The PDK used here is IHP SG13G2 with a modified .lib file: the timing, capacitance and power values were changed, while the .lef, .gds and wire RC files are unchanged. All results below are for the modified .lib, and differ from what the original PDK gives.

**config.mk**
```make
export PLATFORM = ihp-sg13g2
export DESIGN_NAME = z_result_stage_flat
export DESIGN_NICKNAME = d
export VERILOG_FILES = /design/src/rtl/cpu_pkg.sv /design/src/rtl/z_result_stage_if.sv /design/src/rtl/reg32.sv /design/src/rtl/z_result_stage.sv /design/src/flat_wrapper.sv
export SDC_FILE = /design/constraint.sdc
export NUM_CORES = 1
export LEC_CHECK = 0
export ABC_AREA = 1
export ABC_CLOCK_PERIOD_IN_PS = 2150
export BUFFER_PORTS_ARGS = -buffer_cell sg13g2_buf_2
export CELL_PAD_IN_SITES_DETAIL_PLACEMENT = 2
export CELL_PAD_IN_SITES_GLOBAL_PLACEMENT = 2
export CORE_AREA = 18 18 182 136
export CTS_BUF_LIST = sg13g2_buf_8 sg13g2_buf_16
export DETAILED_ROUTE_END_ITERATION = 7
export DIE_AREA = 0 0 200 154
export LIB_FILES = /design/modified/sg13g2_stdcell_typ_1p20V_25C.lib
export PLACE_DENSITY = 0.88
export SYNTH_ARGS = -nofsm -noshare
export SYNTH_HDL_FRONTEND = slang
export SYNTH_SLANG_ARGS = --single-unit
```
**constraint.sdc**
```tcl
create_clock -name clock -period 2.15 [get_ports clock]
set_input_delay 0 -clock clock [delete_from_list [all_inputs] [get_ports clock]]
set_output_delay 0 -clock clock [all_outputs]
set_load 0.01 [all_outputs]
```
**src/rtl/cpu_pkg.sv**
```systemverilog
// Shared CPU datapath definitions.
//   CPU_DATA_W : default datapath word width
//   z_state_t  : result-stage occupancy states (EMPTY, HOLD)
package cpu_pkg;

   localparam int unsigned CPU_DATA_W = 32;

   typedef enum logic {
      EMPTY = 1'b0,
      HOLD  = 1'b1
   } z_state_t;

endpackage

```
**src/rtl/z_result_stage_if.sv**
```systemverilog
// Bundle between the ALU result producer / bus sequencer and z_result_stage.
//   in_valid/in_ready      : result handshake
//   in_lo/in_hi/in_wide    : result words and 64-bit indicator
//   read_lo/read_hi        : ZLowout / ZHighout strobes
//   z_bus, z_valid         : bus word and "result held" status
//   flag_z, flag_n, rd_err : captured-result flags and illegal-read pulse
// master = producer/sequencer side, slave = the result stage.
interface z_result_stage_if
   import cpu_pkg::*;
#(
   parameter int unsigned DATA_W = CPU_DATA_W
);
   logic              in_valid;
   logic              in_ready;
   logic [DATA_W-1:0] in_lo;
   logic [DATA_W-1:0] in_hi;
   logic              in_wide;
   logic              read_lo;
   logic              read_hi;
   logic [DATA_W-1:0] z_bus;
   logic              z_valid;
   logic              flag_z;
   logic              flag_n;
   logic              rd_err;

   modport master (
      output in_valid, in_lo, in_hi, in_wide, read_lo, read_hi,
      input  in_ready, z_bus, z_valid, flag_z, flag_n, rd_err
   );

   modport slave (
      input  in_valid, in_lo, in_hi, in_wide, read_lo, read_hi,
      output in_ready, z_bus, z_valid, flag_z, flag_n, rd_err
   );
endinterface

```
**src/rtl/reg32.sv**
```systemverilog
// Loadable register with asynchronous active-low clear (32 bits by default).
//   clock, clear_n : clock and async active-low clear
//   load           : capture d on the rising edge
//   d, q           : data in / registered data out
module reg32 #(
   parameter int unsigned WIDTH = 32
) (
   input  logic             clock,
   input  logic             clear_n,
   input  logic             load,
   input  logic [WIDTH-1:0] d,
   output logic [WIDTH-1:0] q
);

   always_ff @(posedge clock or negedge clear_n) begin
      if (!clear_n) begin
         q <= '0;
      end else if (load) begin
         q <= d;
      end
   end

endmodule

```
**src/rtl/z_result_stage.sv**
```systemverilog
// Z result holding stage: captures an ALU result (32- or 64-bit) and hands
// its halves to the datapath bus on ZLowout/ZHighout strobes.
//   clock, clear_n : clock and async active-low reset
//   zif (slave)    : result handshake, read strobes, bus word, flags, rd_err
module z_result_stage
   import cpu_pkg::*;
#(
   parameter int unsigned DATA_W = CPU_DATA_W
) (
   input  logic             clock,
   input  logic             clear_n,
   z_result_stage_if.slave  zif
);

   z_state_t          state;
   z_state_t          state_nx;
   logic              lo_pend;
   logic              hi_pend;
   logic [DATA_W-1:0] z_low;
   logic [DATA_W-1:0] z_high;
   logic [DATA_W-1:0] hi_d;
   logic              accept;
   logic              ready_c;
   logic              hi_sel;
   logic              lo_sel;
   logic              bad_rd;
   logic              last_rd;
   logic [DATA_W-1:0] bus_c;

   // Narrow results store a zero high word so the 64-bit zero test is uniform.
   assign hi_d = zif.in_wide ? zif.in_hi : '0;

   reg32 #(.WIDTH(DATA_W)) u_zlow (
      .clock   (clock),
      .clear_n (clear_n),
      .load    (accept),
      .d       (zif.in_lo),
      .q       (z_low)
   );

   reg32 #(.WIDTH(DATA_W)) u_zhigh (
      .clock   (clock),
      .clear_n (clear_n),
      .load    (accept),
      .d       (hi_d),
      .q       (z_high)
   );

   always_ff @(posedge clock or negedge clear_n) begin
      if (!clear_n) begin
         state <= EMPTY;
      end else begin
         state <= state_nx;
      end
   end

   always_comb begin
      hi_sel   = 1'b0;
      lo_sel   = 1'b0;
      bad_rd   = 1'b0;
      last_rd  = 1'b0;
      ready_c  = 1'b0;
      accept   = 1'b0;
      bus_c    = '0;
      state_nx = state;

      // High strobe wins when both are raised; the low half stays pending.
      hi_sel  = zif.read_hi && hi_pend;
      lo_sel  = !hi_sel && zif.read_lo && lo_pend;
      bad_rd  = (zif.read_hi || zif.read_lo) && !hi_sel && !lo_sel;
      // Consuming the only remaining half frees the stage in the same cycle.
      last_rd = (hi_sel && !lo_pend) || (lo_sel && !hi_pend);

      ready_c = (state == EMPTY) || last_rd;
      accept  = zif.in_valid && ready_c;

      if (hi_sel) begin
         bus_c = z_high;
      end else if (lo_sel) begin
         bus_c = z_low;
      end

      case (state)
         EMPTY:   if (accept) state_nx = HOLD;
         HOLD:    if (accept) state_nx = HOLD;
                  else if (last_rd) state_nx = EMPTY;
         default: state_nx = EMPTY;
      endcase
   end

   always_ff @(posedge clock or negedge clear_n) begin
      if (!clear_n) begin
         lo_pend    <= 1'b0;
         hi_pend    <= 1'b0;
         zif.flag_z <= 1'b0;
         zif.flag_n <= 1'b0;
         zif.rd_err <= 1'b0;
      end else begin
         zif.rd_err <= bad_rd;
         if (accept) begin
            lo_pend    <= 1'b1;
            hi_pend    <= zif.in_wide;
            zif.flag_z <= (zif.in_lo == '0) && (hi_d == '0);
            zif.flag_n <= zif.in_wide ? zif.in_hi[DATA_W-1] : zif.in_lo[DATA_W-1];
         end else begin
            if (hi_sel) hi_pend <= 1'b0;
            if (lo_sel) lo_pend <= 1'b0;
         end
      end
   end

   assign zif.in_ready = ready_c;
   assign zif.z_bus    = bus_c;
   assign zif.z_valid  = lo_pend || hi_pend;

endmodule

```
**src/flat_wrapper.sv**
```systemverilog
// flat-port wrapper written by rule: the top's interface ports become plain ports
module z_result_stage_flat import cpu_pkg::*;
#(
   parameter int unsigned DATA_W = CPU_DATA_W
)
  (clock, clear_n, zif_in_valid, zif_in_lo, zif_in_hi, zif_in_wide, zif_read_lo, zif_read_hi, zif_in_ready, zif_z_bus, zif_z_valid, zif_flag_z, zif_flag_n, zif_rd_err);
  z_result_stage_if #(.DATA_W(DATA_W)) zif_i ();
  input  logic clock;
  input  logic clear_n;
  input wire logic [$bits(zif_i.in_valid)-1:0] zif_in_valid;
  input wire logic [$bits(zif_i.in_lo)-1:0] zif_in_lo;
  input wire logic [$bits(zif_i.in_hi)-1:0] zif_in_hi;
  input wire logic [$bits(zif_i.in_wide)-1:0] zif_in_wide;
  input wire logic [$bits(zif_i.read_lo)-1:0] zif_read_lo;
  input wire logic [$bits(zif_i.read_hi)-1:0] zif_read_hi;
  output wire logic [$bits(zif_i.in_ready)-1:0] zif_in_ready;
  output wire logic [$bits(zif_i.z_bus)-1:0] zif_z_bus;
  output wire logic [$bits(zif_i.z_valid)-1:0] zif_z_valid;
  output wire logic [$bits(zif_i.flag_z)-1:0] zif_flag_z;
  output wire logic [$bits(zif_i.flag_n)-1:0] zif_flag_n;
  output wire logic [$bits(zif_i.rd_err)-1:0] zif_rd_err;
  assign zif_i.in_valid = zif_in_valid;
  assign zif_i.in_lo = zif_in_lo;
  assign zif_i.in_hi = zif_in_hi;
  assign zif_i.in_wide = zif_in_wide;
  assign zif_i.read_lo = zif_read_lo;
  assign zif_i.read_hi = zif_read_hi;
  assign zif_in_ready = zif_i.in_ready;
  assign zif_z_bus = zif_i.z_bus;
  assign zif_z_valid = zif_i.z_valid;
  assign zif_flag_z = zif_i.flag_z;
  assign zif_flag_n = zif_i.flag_n;
  assign zif_rd_err = zif_i.rd_err;
  z_result_stage #(.DATA_W(DATA_W)) u_core (.clock(clock), .clear_n(clear_n), .zif(zif_i));
endmodule
```
**ihp-sg13g2_excerpts/config.mk**
```make
# Excerpt of ihp-sg13g2/config.mk
# The design's config.mk overrides what is set with ?=.
export DONT_USE_CELLS += \
sg13g2_lgcp_1 \
sg13g2_sighold \
sg13g2_slgcp_1 \
sg13g2_dfrbp_2
export IO_PLACER_V ?= Metal2
export IO_PLACER_H ?= Metal3
export MIN_ROUTING_LAYER    ?= Metal2
export MAX_ROUTING_LAYER    ?= Metal5
```
**ihp-sg13g2_excerpts/tech.lef**
```lef
# Excerpt of ihp-sg13g2/lef/sg13g2_tech.lef
LAYER Metal1
  TYPE ROUTING ;
  DIRECTION HORIZONTAL ;
  PITCH 0.42 ;
  WIDTH 0.16 ;
END Metal1
LAYER Metal2
  TYPE ROUTING ;
  DIRECTION VERTICAL ;
  PITCH 0.48 ;
  WIDTH 0.20 ;
END Metal2
LAYER Metal3
  TYPE ROUTING ;
  DIRECTION HORIZONTAL ;
  PITCH 0.42 ;
  WIDTH 0.20 ;
END Metal3
LAYER Metal4
  TYPE ROUTING ;
  DIRECTION VERTICAL ;
  PITCH 0.48 ;
  WIDTH 0.20 ;
END Metal4
LAYER Metal5
  TYPE ROUTING ;
  DIRECTION HORIZONTAL ;
  PITCH 0.42 ;
  WIDTH 0.20 ;
END Metal5
# Excerpt of ihp-sg13g2/lef/sg13g2_stdcell.lef
SITE CoreSite
  CLASS CORE ;
  SIZE 0.48 BY 3.78 ;
END CoreSite
```
**ihp-sg13g2_excerpts/setRC.tcl**
```tcl
# Excerpt of ihp-sg13g2/setRC.tcl
# Resistance in kohm and capacitance in pF, per um of wire. Final timing uses extracted values instead.
set_layer_rc -layer Metal2 -resistance 2.53519E-03 -capacitance 1.69121E-04
set_layer_rc -layer Metal3 -resistance 1.54329E-03 -capacitance 1.82832E-04
set_layer_rc -layer Metal4 -resistance 6.31424E-04 -capacitance 1.66454E-04
set_layer_rc -layer Metal5 -resistance 6.84051E-04 -capacitance 8.57431E-05
set_wire_rc -signal -resistance 2.07259E-03 -capacitance 1.73072E-04
set_wire_rc -clock -resistance 2.48603E-03 -capacitance 1.44812E-04
```
**ihp-sg13g2_excerpts/modified/cells.lib**
```liberty
/* modified .lib: these are not the original PDK's values */
/* Excerpt of the modified library that the flow read. Cells: for some kinds of gate, the type with
   the most total area after synthesis of the first run. It also covers part of the worst setup path
   after layout of the first run. Delay tables are given for some arcs of that path, cut to the rows
   and columns near its slews and loads. Where several tables fit an arc's edges, the slowest sets
   its delay; tables that set no delay on this path are left out. Further tables are examples, with
   their first few index points only. Everything else is left out. */
/* /design/modified/sg13g2_stdcell_typ_1p20V_25C.lib (modified) */
library (sg13g2_stdcell_typ_1p20V_25C) {
  delay_model : table_lookup;
  capacitive_load_unit (1,pf);
  leakage_power_unit : "1pW";
  time_unit : "1ns";
  voltage_unit : "1V";
  nom_voltage : 1.2;
  power_lut_template (POWER_7x7ds1) {
    variable_1 : input_transition_time;
    variable_2 : total_output_net_capacitance;
  }
  lu_table_template (TIMING_DELAY_7x7ds1) {
    variable_1 : input_net_transition;
    variable_2 : total_output_net_capacitance;
  }
  power_lut_template (passive_POWER_7x1ds1) {
    variable_1 : input_transition_time;
  }
  cell (sg13g2_a21oi_1) {
    area : 9.072;
    cell_leakage_power : 167.136;
    pin (Y) {
      direction : "output";
      function : "!((A1*A2)+B1)";
      timing () {
        related_pin : "A1";
        timing_sense : negative_unate;
        timing_type : combinational;
        cell_rise (TIMING_DELAY_7x7ds1) {
          index_1 ("0.0186, 0.0966");
          index_2 ("0.001, 0.0234");
          values ( \
            "0.0483175, 0.184064", \
            "0.0748272, 0.217497" \
          );
        }
      }
    }
    pin (A1) {
      direction : "input";
      capacitance : 0.0029235;
    }
    pin (A2) {
      direction : "input";
      capacitance : 0.00295801;
    }
    pin (B1) {
      direction : "input";
      capacitance : 0.00279194;
    }
  }
  cell (sg13g2_and2_1) {
    area : 9.072;
    cell_leakage_power : 180.269;
    pin (X) {
      direction : "output";
      function : "(A*B)";
      timing () {
        related_pin : "A";
        timing_sense : positive_unate;
        timing_type : combinational;
        cell_rise (TIMING_DELAY_7x7ds1) {
          index_1 ("0.0966, 0.174");
          index_2 ("0.001, 0.0234, 0.039");
          values ( \
            "0.130988, 0.223766, 0.28179", \
            "0.159083, 0.252959, 0.311284" \
          );
        }
      }
    }
    pin (A) {
      direction : "input";
      capacitance : 0.00340703;
    }
    pin (B) {
      direction : "input";
      capacitance : 0.0033984;
    }
  }
  cell (sg13g2_buf_2) {
    area : 9.072;
    cell_leakage_power : 352.197;
    pin (X) {
      direction : "output";
      function : "A";
      timing () {
        related_pin : "A";
        timing_sense : positive_unate;
        timing_type : combinational;
        cell_rise (TIMING_DELAY_7x7ds1) {
          index_1 ("0.0186, 0.0966");
          index_2 ("0.001, 0.0468");
          values ( \
            "0.0532649, 0.119892", \
            "0.088833, 0.156487" \
          );
        }
      }
    }
    pin (A) {
      direction : "input";
      capacitance : 0.00295976;
    }
  }
  cell (sg13g2_dfrbpq_1) {
    area : 48.9888;
    cell_leakage_power : 561.568;
    pin (Q) {
      direction : "output";
      function : "IQ";
      timing () {
        related_pin : "CLK";
        timing_sense : non_unate;
        timing_type : rising_edge;
        cell_rise (TIMING_DELAY_7x7ds1) {
          index_1 ("0.0186, 0.0966, 0.174");
          index_2 ("0.001, 0.0234, 0.039");
          values ( \
            "0.153186, 0.217125, 0.259575", \
            "0.190005, 0.254508, 0.297071", \
            "0.215161, 0.279545, 0.322098" \
          );
        }
      }
    }
    pin (CLK) {
      direction : "input";
      capacitance : 0.00318513;
      internal_power () {
        rise_power (passive_POWER_7x1ds1) {
          index_1 ("0.0186, 0.0966");
          values ( \
            "0.00950025, 0.00916803" \
          );
        }
      }
    }
    pin (D) {
      direction : "input";
      capacitance : 0.00163256;
    }
    pin (RESET_B) {
      direction : "input";
      capacitance : 0.00584966;
    }
    ff (IQ,IQN) {
      clear : "RESET_B'";
      clocked_on : "CLK";
      next_state : "D";
    }
  }
  cell (sg13g2_inv_1) {
    area : 5.4432;
    cell_leakage_power : 63.0032;
    pin (Y) {
      direction : "output";
      function : "!(A)";
      timing () {
        related_pin : "A";
        timing_sense : negative_unate;
        timing_type : combinational;
        cell_fall (TIMING_DELAY_7x7ds1) {
          index_1 ("0.0186, 0.0966, 0.174");
          index_2 ("0.001, 0.0234");
          values ( \
            "0.0290303, 0.105336", \
            "0.0579389, 0.172061", \
            "0.0735939, 0.221767" \
          );
        }
      }
    }
    pin (A) {
      direction : "input";
      capacitance : 0.00309685;
    }
  }
  cell (sg13g2_nand2_1) {
    area : 7.2576;
    cell_leakage_power : 84.4954;
    pin (Y) {
      direction : "output";
      function : "!(A*B)";
      timing () {
        related_pin : "A";
        timing_sense : negative_unate;
        timing_type : combinational;
        cell_fall (TIMING_DELAY_7x7ds1) {
          index_1 ("0.174, 0.3294, 0.6408");
          index_2 ("0.001, 0.0234");
          values ( \
            "0.0684036, 0.209246", \
            "0.0866674, 0.267441", \
            "0.112568, 0.353314" \
          );
        }
      }
      internal_power () {
        related_pin : "B";
        rise_power (POWER_7x7ds1) {
          index_1 ("0.0186, 0.0966, 0.174");
          index_2 ("0.001, 0.0234");
          values ( \
            "0.0022826, 0.00245524", \
            "0.00210409, 0.00229595", \
            "0.00224022, 0.00222379" \
          );
        }
      }
    }
    pin (A) {
      direction : "input";
      capacitance : 0.00303023;
    }
    pin (B) {
      direction : "input";
      capacitance : 0.00312703;
    }
  }
  cell (sg13g2_nor2_1) {
    area : 7.2576;
    cell_leakage_power : 84.582;
    pin (Y) {
      direction : "output";
      function : "!(A+B)";
      timing () {
        related_pin : "B";
        timing_sense : negative_unate;
        timing_type : combinational;
        cell_rise (TIMING_DELAY_7x7ds1) {
          index_1 ("0.0966, 0.174");
          index_2 ("0.001, 0.0234, 0.039");
          values ( \
            "0.0536528, 0.186933, 0.269911", \
            "0.0650203, 0.217533, 0.301695" \
          );
        }
      }
    }
    pin (A) {
      direction : "input";
      capacitance : 0.003588;
    }
    pin (B) {
      direction : "input";
      capacitance : 0.00344449;
    }
  }
  cell (sg13g2_o21ai_1) {
    area : 9.072;
    cell_leakage_power : 193.759;
    pin (Y) {
      direction : "output";
      function : "!((A1+A2)*B1)";
      timing () {
        related_pin : "B1";
        timing_sense : negative_unate;
        timing_type : combinational;
        when : "(!A1 * A2)";
        cell_rise (TIMING_DELAY_7x7ds1) {
          index_1 ("0.0186, 0.0966");
          index_2 ("0.001, 0.0234");
          values ( \
            "0.020969, 0.0830904", \
            "0.0399936, 0.117805" \
          );
        }
      }
      internal_power () {
        related_pin : "B1";
        rise_power (POWER_7x7ds1) {
          index_1 ("0.0186, 0.0966, 0.174");
          index_2 ("0.001, 0.0234");
          values ( \
            "0.00231303, 0.00301445", \
            "0.00210356, 0.00269209", \
            "0.00230607, 0.00249452" \
          );
        }
      }
    }
    pin (A1) {
      direction : "input";
      capacitance : 0.00354013;
    }
    pin (A2) {
      direction : "input";
      capacitance : 0.00350763;
    }
    pin (B1) {
      direction : "input";
      capacitance : 0.00337011;
    }
  }
}
```
The following results are with the modified .lib, not the original.
# After elaboration in Yosys (flattened, before gate mapping)

Cells that the tools add are included.

Mux-type cells: 12
Reduce and logical (&&, ||, !) cells: 21
Bitwise logic cells: 1

Operators by type and width:

| cell                                  | number |
|---|---|
| 32-bit 2-to-1 mux                     | 3 |
| 32-bit logical NOT                    | 2 |
| 1-bit logical AND                     | 9 |
| 1-bit 2-to-1 mux                      | 8 |
| 1-bit logical NOT                     | 4 |
| 1-bit logical OR                      | 4 |
| 2-bit nonzero test                    | 2 |
| 1-bit one-hot mux with 2 select lines | 1 |
| 1-bit inverter                        | 1 |

Output and inout port bits: 37
Flip-flop bits (word level): 70
Word-level logic and storage cells: 42
Bits of input ports: 70

# Logic depth before layout (Yosys ltp)

Gate-level depths: netlist of the first run.

Depth after elaboration: 10
Mapped depth: 9
Depth with buffers taken out: 7

# Hierarchy

A second synthesis of the first run with hierarchy kept.

Cell total of the unflattened synthesis: 537
Area, all modules: 7190.5 um2

By module, submodules not included:

| module         | cells an instance | area an instance (um2) | instances | sequential area each (um2) |
|---|---|---|---|---|
| reg32          | 135               | 2473.0                 | 2         | 1567.6 |
| z_result_stage | 267               | 2244.4                 | 1         | 293.9 |

# Worst setup path before layout of the first run

No wires, ideal clock.

Path kind: flip-flop to flip-flop
From: reg u_core.hi_pend
To: reg u_core.u_zhigh.q[1]
Setup slack: 1.155 ns
Required time: 2.028 ns
Clock period less this slack: 0.995 ns
Stages on the path, launching flop included: 10
Arrival: 0.873 ns
Cells stage by stage: dfrbpq_1 -> nand2_1 -> buf_2 -> o21ai_1 -> nor2_1 -> nor2_2 -> buf_2 -> buf_2 -> nand3_1 -> o21ai_1

Longest elaborated chain between the ends: 8
Elaborated cells on any way between the ends: 10

Ends and longest elaborated chain:

| what                            | RTL line              | source |
|---|---|---|
| start, declared                 | z_result_stage.sv:18  | `logic hi_pend;` |
| start signal, assigned          | z_result_stage.sv:102 | `hi_pend <= zif.in_wide;` |
| 1-bit logical AND               | z_result_stage.sv:68  | `hi_sel = zif.read_hi && hi_pend;` |
| 1-bit logical NOT               | z_result_stage.sv:69  | `lo_sel = !hi_sel && zif.read_lo && lo_pend;` |
| 1-bit logical AND (2 in series) | z_result_stage.sv:69  |  |
| 1-bit logical AND               | z_result_stage.sv:72  | `last_rd = (hi_sel && !lo_pend) \|\| (lo_sel && !hi_pend);` |
| 1-bit logical OR (*)            | z_result_stage.sv:72  |  |
| 1-bit logical OR (*)            | z_result_stage.sv:74  | `ready_c = (state == EMPTY) \|\| last_rd;` |
| 1-bit logical AND (*)           | z_result_stage.sv:75  | `accept = zif.in_valid && ready_c;` |
| end signal, assigned            | reg32.sv:17           | `q <= '0;` |
| end signal, assigned            | reg32.sv:19           | `q <= d;` |
| end, declared                   | reg32.sv:12           | `output logic [WIDTH-1:0] q` |

Mark *: on every way between the ends. The rest lies on a longest branch, timed or not.
A chain may end at the register's enable or synchronous reset.

# Final worst setup path of the first run

From: reg u_core.lo_pend
To: out zif_z_bus[23]

Longest elaborated chain between the ends: 3

Ends and longest elaborated chain:

| what                   | RTL line              | source |
|---|---|---|
| start, declared        | z_result_stage.sv:17  | `logic lo_pend;` |
| start signal, assigned | z_result_stage.sv:93  | `lo_pend <= 1'b0;` |
| start signal, assigned | z_result_stage.sv:101 | `lo_pend <= 1'b1;` |
| start signal, assigned | z_result_stage.sv:107 | `if (lo_sel) lo_pend <= 1'b0;` |
| 1-bit logical AND      | z_result_stage.sv:69  |  |
| 32-bit 2-to-1 mux      | z_result_stage.sv:79  | `end else if (lo_sel) begin` |
| 32-bit 2-to-1 mux      | z_result_stage.sv:77  | `if (hi_sel) begin` |
| end, declared          | flat_wrapper.sv:17    | `output wire logic [$bits(zif_i.z_bus)-1:0] zif_z_bus;` |

No other way between the ends.

# Cells and area after synthesis of the first run, for the excerpt's cell types

Instances and area:

| cell type                    | number | area (um2) |
|---|---|---|
| dfrbpq_1                     | 70     | 3429.2 |
| nand2_1                      | 131    | 950.7 |
| o21ai_1                      | 75     | 680.4 |
| nor2_1                       | 62     | 450.0 |
| inv_1                        | 70     | 381.0 |
| a21oi_1                      | 29     | 263.1 |
| buf_2                        | 14     | 127.0 |
| and2_1                       | 1      | 9.1 |
| types not in the excerpt (6) | 19     | 152.4 |
| all cells                    | 471    | 6442.9 |

# Worst setup path after layout of the first run, arc by arc

Extracted parasitics: loads include the wires, and delays are computed at the effective capacitance, not at the whole load.

Path kind: flip-flop to output port
Clock arrival at the launching flip-flop: 0.2912 ns

Arcs:

| cell type | pins     | edge in and out | input wire delay (ns) | input slew (ns) | fanout | load capacitance (pF) | arc delay (ns) |
|---|---|---|---|---|---|---|---|
| dfrbpq_1  | CLK -> Q | rise -> rise    | 0.0000                | 0.0271          | 2      | 0.0115                | 0.1872 |
| inv_1     | A -> Y   | rise -> fall    | 0.0002                | 0.0548          | 4      | 0.0185                | 0.1156 |
| nor2_1    | B -> Y   | fall -> rise    | 0.0002                | 0.1014          | 2      | 0.0108                | 0.1130 |
| and2_1    | A -> X   | rise -> rise    | 0.0001                | 0.1048          | 6      | 0.0348                | 0.2691 |
| buf_1     | A -> X   | rise -> rise    | 0.0004                | 0.1983          | 8      | 0.0439                | 0.2207 |
| buf_1     | A -> X   | rise -> rise    | 0.0014                | 0.1753          | 8      | 0.0470                | 0.2244 |
| nand2_1   | A -> Y   | rise -> fall    | 0.0005                | 0.1866          | 1      | 0.0092                | 0.1229 |
| o21ai_1   | B1 -> Y  | fall -> rise    | 0.0001                | 0.0933          | 1      | 0.0065                | 0.0582 |
| buf_2     | A -> X   | rise -> rise    | 0.0001                | 0.0918          | 1      | 0.0137                | 0.1052 |

Arrival: 1.7107 ns
Required time: 2.1500 ns
Setup slack: 0.4393 ns

The following results are with the modified .lib, not the original.
==> results of run 1 <==
[critical path: stages (launching register included)]
cell and delay [ns]:
dfrbpq_1 0.19, inv_1 0.12, nor2_1 0.11, and2_1 0.27, buf_1 0.22, buf_1 0.22, nand2_1 0.12, o21ai_1 0.06
buf_2 0.11
[registers in the layout, summed over array words and instances (netlist names)]
signal and count:
u_core.zif.flag_z 1, u_core.zif.rd_err 1, u_core.u_zhigh.q 32, u_core.lo_pend 1, u_core.hi_pend 1, u_core.state 1
u_core.u_zlow.q 32, u_core.zif.flag_n 1
[per-stage QoR]
| step | utilization | std cells | worst slack [ns] | power [mW] | instance area [µm²] |
|---|---|---|---|---|---|
| global route | 0.509 | 691 | 0.210 | 6.15 | 9450 |
| floorplan | - | 471 | 1.16 | 3.15 | 6440 |
| detailed placement | 0.404 | 594 | 0.565 | 3.71 | 7510 |
| global placement | 0.404 | 594 | 0.742 | 3.62 | 7510 |
| finish | 0.509 | 691 | 0.439 | 5.86 | 9450 |
| CTS | 0.509 | 691 | 0.417 | 5.84 | 9450 |
[layer usage]
metal   share of wire  up-vias  GRT usage
Metal1              -     1936          -
Metal2           0.55     1815      0.229
Metal3           0.44       27      0.147
Metal4         0.0095        0    0.00114
Metal5              0        -          0
[logic make-up (layout without fill, tap and decap cells)]
group,Yosys count,in the layout,synth area share
AO/OA/AOI/OAI,104,104,0.146
flip-flops,70,70,0.532
buffers and inverters,96,316,0.0924
AND/OR/NAND/NOR,201,201,0.229
[cell usage after synthesis]
library cell  count  area (µm²)
nand2_1         131         951
o21ai_1          75         680
dfrbpq_1         70        3430
inv_1            70         381
nor2_1           62         450
a21oi_1          29         263
buf_2            14         127
buf_1            12        87.1
nand2b_1          2        18.1
nand3_1           2        18.1
and2_1            1        9.07
nor2_2            1        10.9
nor2b_1           1        9.07
nor3_1            1        9.07
[final cells by class]
cell class / instances / share of cell area
flip-flops and latches: 70 / 0.363
repair buffers: 219 / 0.256
multi-input cells: 305 / 0.256
clock buffers: 17 / 0.0793
inverters: 70 / 0.0403
clock inverters: 10 / 0.00576
[where the power goes]
group,internal (mW),switching [mW]
sequential,2.23,0.247
combinational,0.620,0.777
clock,1.44,0.541
[worst max path at each step]
stage / to / slack, ns / cells after the start
6_report: zif_z_bus[23] / 0.44 / 8
2_1_floorplan: u_core.u_zhigh.q[1] / 1.16 / 9
4_1_cts: zif_z_bus[21] / 0.42 / 8
3_3_place_gp: u_core.u_zlow.q[8] / 0.74 / 9
3_5_place_dp: u_core.u_zhigh.q[8] / 0.57 / 9
5_1_grt: zif_z_bus[23] / 0.21 / 8
==> results_dict.tcl, run 1 <==
set metrics [dict create \
    status "finished with violations" \
    violations "max-fanout violations" \
    power_density_nw_per_um2 620 \
    cts.repair.resized 0 \
    crit_fanout 8 \
    wl_metal3_um 9150 \
    drv_fanout 1 \
    cts-buffers-inserted 17 \
    die_h_um 154 \
    syn_avg_cell_area_um2 13.7 \
    grt_antenna_before_repair 0 \
    startpoint_type "register" \
    hold_path_startpoint "zif_in_wide" \
    core_um2 18600 \
    area_delta_synth_final_pct 46.7 \
    syn_area_um2 6440 \
    worstPathRequired_ns 2.15 \
    hold_path_end "u_core.u_zhigh.q[13]" \
    final_common_cell "nand2_1" \
    grt_pass1_wl_um 31800 \
    relSlewSlack 0.891 \
    std_cell_rows 30 \
    ant_nets 0 \
    multi_input_area_um2 2420 \
    drv_slew 0 \
    end_kind "primary output" \
    final_cell_mix "131 x nand2_1, 108 x buf_2, 80 x inv_1" \
    crit_start "u_core.lo_pend" \
    worstPathArrival_ns 1.71 \
    wirelength_um 20600 \
    synth_seq_area_share 0.532 \
    reg2reg_to "u_core.u_zhigh.q[8]" \
    ff2ff_path_depth 9 \
    first_pass_iters 4 \
    drt_iter0_drc 280 \
    fin_nets 753 \
    grt_pass1_vias 4333 \
    ir_worst_vdd_v 0.0310 \
    viasPerCell 5.47 \
    worst_slew_pin_slew_ns 0.273 \
    vias 3778 \
    gp_congestion 0.539 \
    ys.warnings.count 1 \
    min_period_ns 1.71 \
    finalSetupViolCount 0 \
    path_class "reg -> out" \
    cts_setup_buffers 0 \
    cts.clk_slew.worst_paths_ns 0.03 \
    whs_ns 0.0155 \
    drc 0 \
    wl_metal4_um 196 \
    clock_path_buffers 2 \
    fillers 1167 \
    grt_setup_unrepaired "false" \
    io_pins 107 \
    maxCapViolCount 0 \
    wl_metal2_um 11300 \
    wl_per_cell_um 29.8 \
    antenna_cells 0 \
    initial_core_util 0.347 \
    overflow 0 \
    worstHoldPathCells 3 \
    die_w_um 200 \
    fin_crit_sh 0.796 \
    tap_cells 0 \
    p_leak_nw 787 \
    cts_max_level 4 \
    cts.sinks 70 \
    dp_hpwl_um 14200 \
    grt_max_degree 17 \
    tns_ns 0 \
    clk_latency_ns 0.30 \
    ys_ff_latch 70 \
    yosysUniqueCellTypes 14 \
    synthCells 471 \
    drive_gt1_frac 0.182 \
    r2r_start "u_core.hi_pend" \
    grt.total_usage 0.0921 \
    hold_viol 0 \
    root_buffer "buf_8" \
    regArea_um2 3430 \
    synthesis.nets 541 \
    r2r_setup_slack_ns 0.52 \
    die_area_um2 30800 \
    finalClockSkew_ns 0.00758 \
    ctsHoldBuffers 70 \
    fmax_mhz 585 \
    port_buffers 106 \
    min_path_type "in -> reg" \
    cts_tree "done" \
]
(Power assumes the default switching activity.)
==> run 2: changes to the inputs <==
Settings changed: ABC_CLOCK_PERIOD_IN_PS 2150 to 1700, CORE_AREA 18 18 182 136 to 18 18 189 141, DIE_AREA 0 0 200 154 to 0 0 207 159, PLACE_DENSITY 0.88 to 0.81.
Clock period 2.15 ns to 1.7 ns, I/O delays scaled along.
The following results are with the modified .lib, not the original.
==> run 2 against run 1 <==
Against the previous run: the run still ends with max-fanout violations unresolved; utilization down 4.7 points; cell area grew 0.83%; critical path depth did not move; setup slack got worse by 0.25 ns; sequential power grew 25%; clock-buffer cell count is the same; first-iteration DRC count fell by 60%.
==> results_dict.tcl, run 2 (same netlist as run 1, synthesis figures left out) <==
set metrics [dict create \
    antenna_cells 0 \
    die_h_um 159 \
    p_sw_frac 0.259 \
    grt_pass1_vias 4325 \
    clkPwrFrac 0.336 \
    ir_worst_vdd_v 0.0194 \
    die_area_um2 32900 \
    cts_tree "done" \
    p_int_mw 5.47 \
    grt_antenna_before_repair 0 \
    drv_slew 0 \
    fin_nets 761 \
    r2r_start "u_core.hi_pend" \
    finalWorstSetupSlack_ns 0.185 \
    hold_viol 0 \
    design_area_um2 9530 \
    hold_path_startpoint "zif_in_wide" \
    worstHoldPathCells 3 \
    p_leak_nw 917 \
    power_density_nw_per_um2 774 \
    port_buffers 106 \
    status "finished with violations" \
    wl_metal2_um 10700 \
    path_cells "nand2_1, o21ai_1, nor2_1, nor2_2, buf_1, buf_1, nand2_1, o21ai_1" \
    dp_slack_ns 0.251 \
    grt_max_degree 17 \
    worstPathArrival_ns 1.68 \
    root_buffer "buf_8" \
    io_pins 107 \
    end_kind "register" \
    r2r_setup_slack_ns 0.19 \
    vias 3717 \
    max_stage_delay_ns 0.26 \
    final_cells 699 \
    grt_pass1_wl_um 30700 \
    crit_fanout 8 \
    placed_cell_area_um2 7550 \
    p_seq_frac 0.421 \
    wl_metal3_um 9060 \
    pwr-share-comb 0.243 \
    gp_congestion 0.517 \
    clk_latency_ns 0.30 \
    ff2ff_path_depth 8 \
    area_delta_synth_final_pct 47.9 \
    tap_cells 0 \
    viasPerCell 5.32 \
    fmax_mhz 660 \
    cts.clk_slew.worst_paths_ns 0.03 \
    p_sw_mw 1.91 \
    min_period_ns 1.51 \
    wl_metal4_um 97 \
    min_path_type "in -> reg" \
    slowest_stage "nand2_1" \
    hold_path_end "u_core.u_zhigh.q[9]" \
    relSlewSlack 0.891 \
    ant_nets 0 \
    tns_ns 0 \
    startpoint_type "register" \
    wirelength_um 19800 \
    reg2reg_to "u_core.u_zlow.q[4]" \
    top_regs "u_core.u_zhigh.q (32), u_core.u_zlow.q (32)" \
    finalSetupViolCount 0 \
    finalClockSkew_ns 0.00377 \
    final_cell_mix "131 x nand2_1, 109 x buf_2, 80 x inv_1" \
    power.total_mw 7.37 \
    cts.sinks 70 \
    first_pass_iters 4 \
    worstPathRequired_ns 1.87 \
    cts-buffers-inserted 17 \
    drt_iter0_drc 111 \
    grt_setup_unrepaired "false" \
    grt.total_usage 0.0829 \
    final_common_cell "nand2_1" \
    maxCapViolCount 0 \
    std_cell_rows 32 \
    drive_gt1_frac 0.185 \
    violations "max-fanout violations" \
    overflow 0 \
    die_w_um 207 \
    dp_cells 600 \
    cts_max_level 4 \
    path_class "reg -> reg" \
    fin_crit_sh 0.891 \
    clock_path_buffers 2 \
    worst_slew_pin_slew_ns 0.273 \
    drv_fanout 1 \
    dp_hpwl_um 14700 \
    drc 0 \
    initial_core_util 0.313 \
    wl_per_cell_um 28.4 \
    core_um2 20600 \
]
==> run 2: cell count changes in the layout (fill, tap and decap cells not counted) <==
| cell | previous run | this run |
|---|---|---|
| and2_1 | 1 | 0 |
| buf_8 | 1 | 2 |
| and2_2 | 0 | 1 |
| buf_2 | 108 | 109 |
| buf_1 | 41 | 47 |
==> run 2: metrics by stage <==
stage	util	hold WS, ns
global route	0.462	0.0301
global placement	0.366	0.164
detailed placement	0.366	0.169
finish	0.462	0.00812
CTS	0.461	0.0182
floorplan	-	0.0935
==> run 2: how the worst max path moves through the flow <==
stage | slack (ns) | start | end
finish | 0.19 | u_core.hi_pend | u_core.u_zlow.q[4]
global route | 0.05 | u_core.hi_pend | u_core.u_zlow.q[4]
CTS | 0.03 | u_core.lo_pend | zif_z_bus[19]
detailed placement | 0.25 | u_core.hi_pend | u_core.u_zlow.q[4]
global placement | 0.39 | u_core.hi_pend | u_core.u_zhigh.q[4]
floorplan | 0.71 | u_core.hi_pend | u_core.u_zhigh.q[1]
==> run 2: critical path: cells and delay by family (launching register included) <==
family	cells	cell delay [ns]
AO/OA/AOI/OAI	2	0.18
buffers and inverters	2	0.41
flip-flops	1	0.21
AND/OR/NAND/NOR	4	0.59
==> run 2: power groups by stage <==
stage          Clock (mW)  Sequential, mW  Combinational, mW
2_1_floorplan           0            3.02              0.965
3_3_place_gp            0            3.08               1.52
3_5_place_dp            0            3.11               1.62
4_1_cts              2.51            3.10               1.78
5_1_grt              2.57            3.16               2.02
6_report             2.48            3.10               1.79
==> run 2: final cells by class <==
cell class	count	area (µm²)
fill	1369	11100
sequential	70	3430
timing repair buffer	227	2500
multi-input combinational	305	2420
clock buffer	17	749
inverter	70	381
clock inverter	10	54.4
==> run 2: what timing repair did <==
action,in CTS,in global routing
hold endpoints to repair,70,0
endpoints found under the setup margin,0,23
hold buffers,70,0
resized for setup,0,1
setup buffers,0,2
==> run 2: metal layers <==
metal / up-vias / share of wire / GRT usage
Metal5: - / 0 / 0
Metal4: 0 / 0.0049 / 0
Metal3: 20 / 0.46 / 0.138
Metal2: 1738 / 0.54 / 0.199
Metal1: 1959 / - / -
==> run 3: changes to the inputs <==
Settings changed: ABC_CLOCK_PERIOD_IN_PS 1700 to 1600.
Clock period 1.7 ns to 1.6 ns, I/O delays scaled along.
The following results are with the modified .lib, not the original.
==> run 3 against run 2 <==
Against the previous run: the run still ends with max-fanout violations unresolved; first-iteration DRC count up 56%; setup slack worse by 0.060 ns; die area stayed put; register-to-register slack improved by 0.06 ns; combinational power grew 9%; clock skew up 0.0019 ns; sequential share of layout area fell by 0.48 points; sequential power up 6.8%; critical endpoint is now zif_z_bus[24].
==> results_dict.tcl, run 3 (same netlist as run 1, synthesis figures left out) <==
set metrics [dict create \
    clk_latency_ns 0.30 \
    min_period_ns 1.47 \
    cts_max_level 4 \
    vias 3782 \
    fmax_mhz 678 \
    port_buffers 106 \
    grt_setup_unrepaired "false" \
    multi_input_area_um2 2420 \
    path_class "reg -> out" \
    cts.sinks 70 \
    clock_path_buffers 2 \
    top_regs "u_core.u_zhigh.q (32), u_core.u_zlow.q (32)" \
    grt_max_degree 17 \
    die_area_um2 32900 \
    wl_per_cell_um 28.9 \
    drive_gt1_frac 0.192 \
    maxCapViolCount 0 \
    drt_iter0_drc 173 \
    worstPathRequired_ns 1.60 \
    first_pass_iters 4 \
    ant_nets 0 \
    violations "max-fanout violations" \
    max_stage_delay_ns 0.21 \
    wirelength_um 20400 \
    grt_pass1_vias 4311 \
    path_cells "inv_1, nor2_1, and2_2, buf_2, buf_2, nand2_1, o21ai_1, buf_2" \
    min_path_type "in -> reg" \
    cts_tree "done" \
    ir_worst_vdd_v 0.0126 \
    finalSetupViolCount 0 \
    drv_slew 0 \
    antenna_cells 0 \
    drc 0 \
    crit_top_cell "buf_2" \
    die_h_um 159 \
    die_w_um 207 \
    core_um2 20600 \
    cts.clk_slew.worst_paths_ns 0.03 \
    std_cell_rows 32 \
    drv_fanout 1 \
    final_common_cell "nand2_1" \
    whs_ns 0.135 \
    grt_pass1_wl_um 31200 \
    area_delta_synth_final_pct 49.9 \
    viasPerCell 5.34 \
    crit_fanout 8 \
    fillers 1359 \
    slowest_stage "and2_2" \
    p_leak_nw 915 \
    gp_congestion 0.511 \
    worst_slew_pin_slew_ns 0.258 \
    io_pins 107 \
    grt.total_usage 0.0838 \
    initial_core_util 0.313 \
    cts-buffers-inserted 17 \
    root_buffer "buf_8" \
    final_cell_mix "131 x nand2_1, 115 x buf_2, 80 x inv_1" \
    power_density_nw_per_um2 820 \
    grt_antenna_before_repair 0 \
    fin_nets 770 \
    finalClockSkew_ns 0.00569 \
    worstPathArrival_ns 1.47 \
    startpoint_type "register" \
    fin_crit_sh 0.922 \
    hold_viol 0 \
    tap_cells 0 \
    status "finished with violations" \
    end_kind "primary output" \
    regArea_um2 3430 \
    overflow 0 \
    tns_ns 0 \
    relSlewSlack 0.897 \
    dp_hpwl_um 14700 \
]
run 3: per-stage QoR:
stage | std cells | worst slack, ns | util | power, mW | cell area [µm²]
finish | 708 | 0.125 | 0.469 | 7.92 | 9660
global route | 708 | 0.0275 | 0.469 | 8.31 | 9660
CTS | 706 | 0.0112 | 0.468 | 7.92 | 9640
detailed placement | 604 | 0.323 | 0.369 | 5.07 | 7610
global placement | 604 | 0.426 | 0.369 | 4.95 | 7610
floorplan | 471 | 0.605 | - | 4.24 | 6440
run 3: area by class of cell:
| type | instances | area share |
|---|---|---|
| flip-flops and latches | 70 | 0.355 |
| repair buffers | 236 | 0.272 |
| multi-input cells | 305 | 0.251 |
| clock buffers | 17 | 0.0776 |
| inverters | 70 | 0.0394 |
| clock inverters | 10 | 0.00563 |
run 3: worst max-delay path: cells and delay by family (launching register included):
family / cells / cell delay [ns]
flip-flops: 1 / 0.19
AO/OA/AOI/OAI: 1 / 0.05
buffers and inverters: 4 / 0.52
AND/OR/NAND/NOR: 3 / 0.41
run 3: report_power, final:
| group | switching [mW] | internal, mW |
|---|---|---|
| combinational | 1.05 | 0.901 |
| clock | 0.724 | 1.93 |
| sequential | 0.307 | 3.00 |
| total | 2.08 | 5.84 |
run 3: path summary, 6_finish.rpt:
kind                                 startpoint                    to  slack [ns]  depth (start not counted)
hold reg to reg            u_core.u_zhigh.q[13]  u_core.u_zhigh.q[13]        0.30                          2
hold / removal                      zif_in_wide  u_core.u_zhigh.q[30]        0.13                          4
setup / recovery                 u_core.lo_pend         zif_z_bus[24]        0.13                          8
min in group asynchronous               clear_n  u_core.u_zhigh.q[13]        0.27                          2
max in group asynchronous               clear_n   u_core.u_zlow.q[26]        0.78                          4
setup reg to reg                 u_core.lo_pend   u_core.u_zlow.q[20]        0.25                          9
run 3: timing repair:
item                                    4_1_cts  5_1_grt
endpoints found under the hold margin        68        0
hold buffers                                 75        0
gates resized for setup                       0        2
endpoints found under the setup margin        0       16
setup buffers                                 0        2
run 3: metal layers:
metal	part of all wire	global-route usage	wire length, µm	vias to the layer above
Metal5	0	0	0	-
Metal3	0.44	0.133	8960	37
Metal4	0.0094	0	192	0
Metal2	0.55	0.209	11300	1772
Metal1	-	-	-	1973
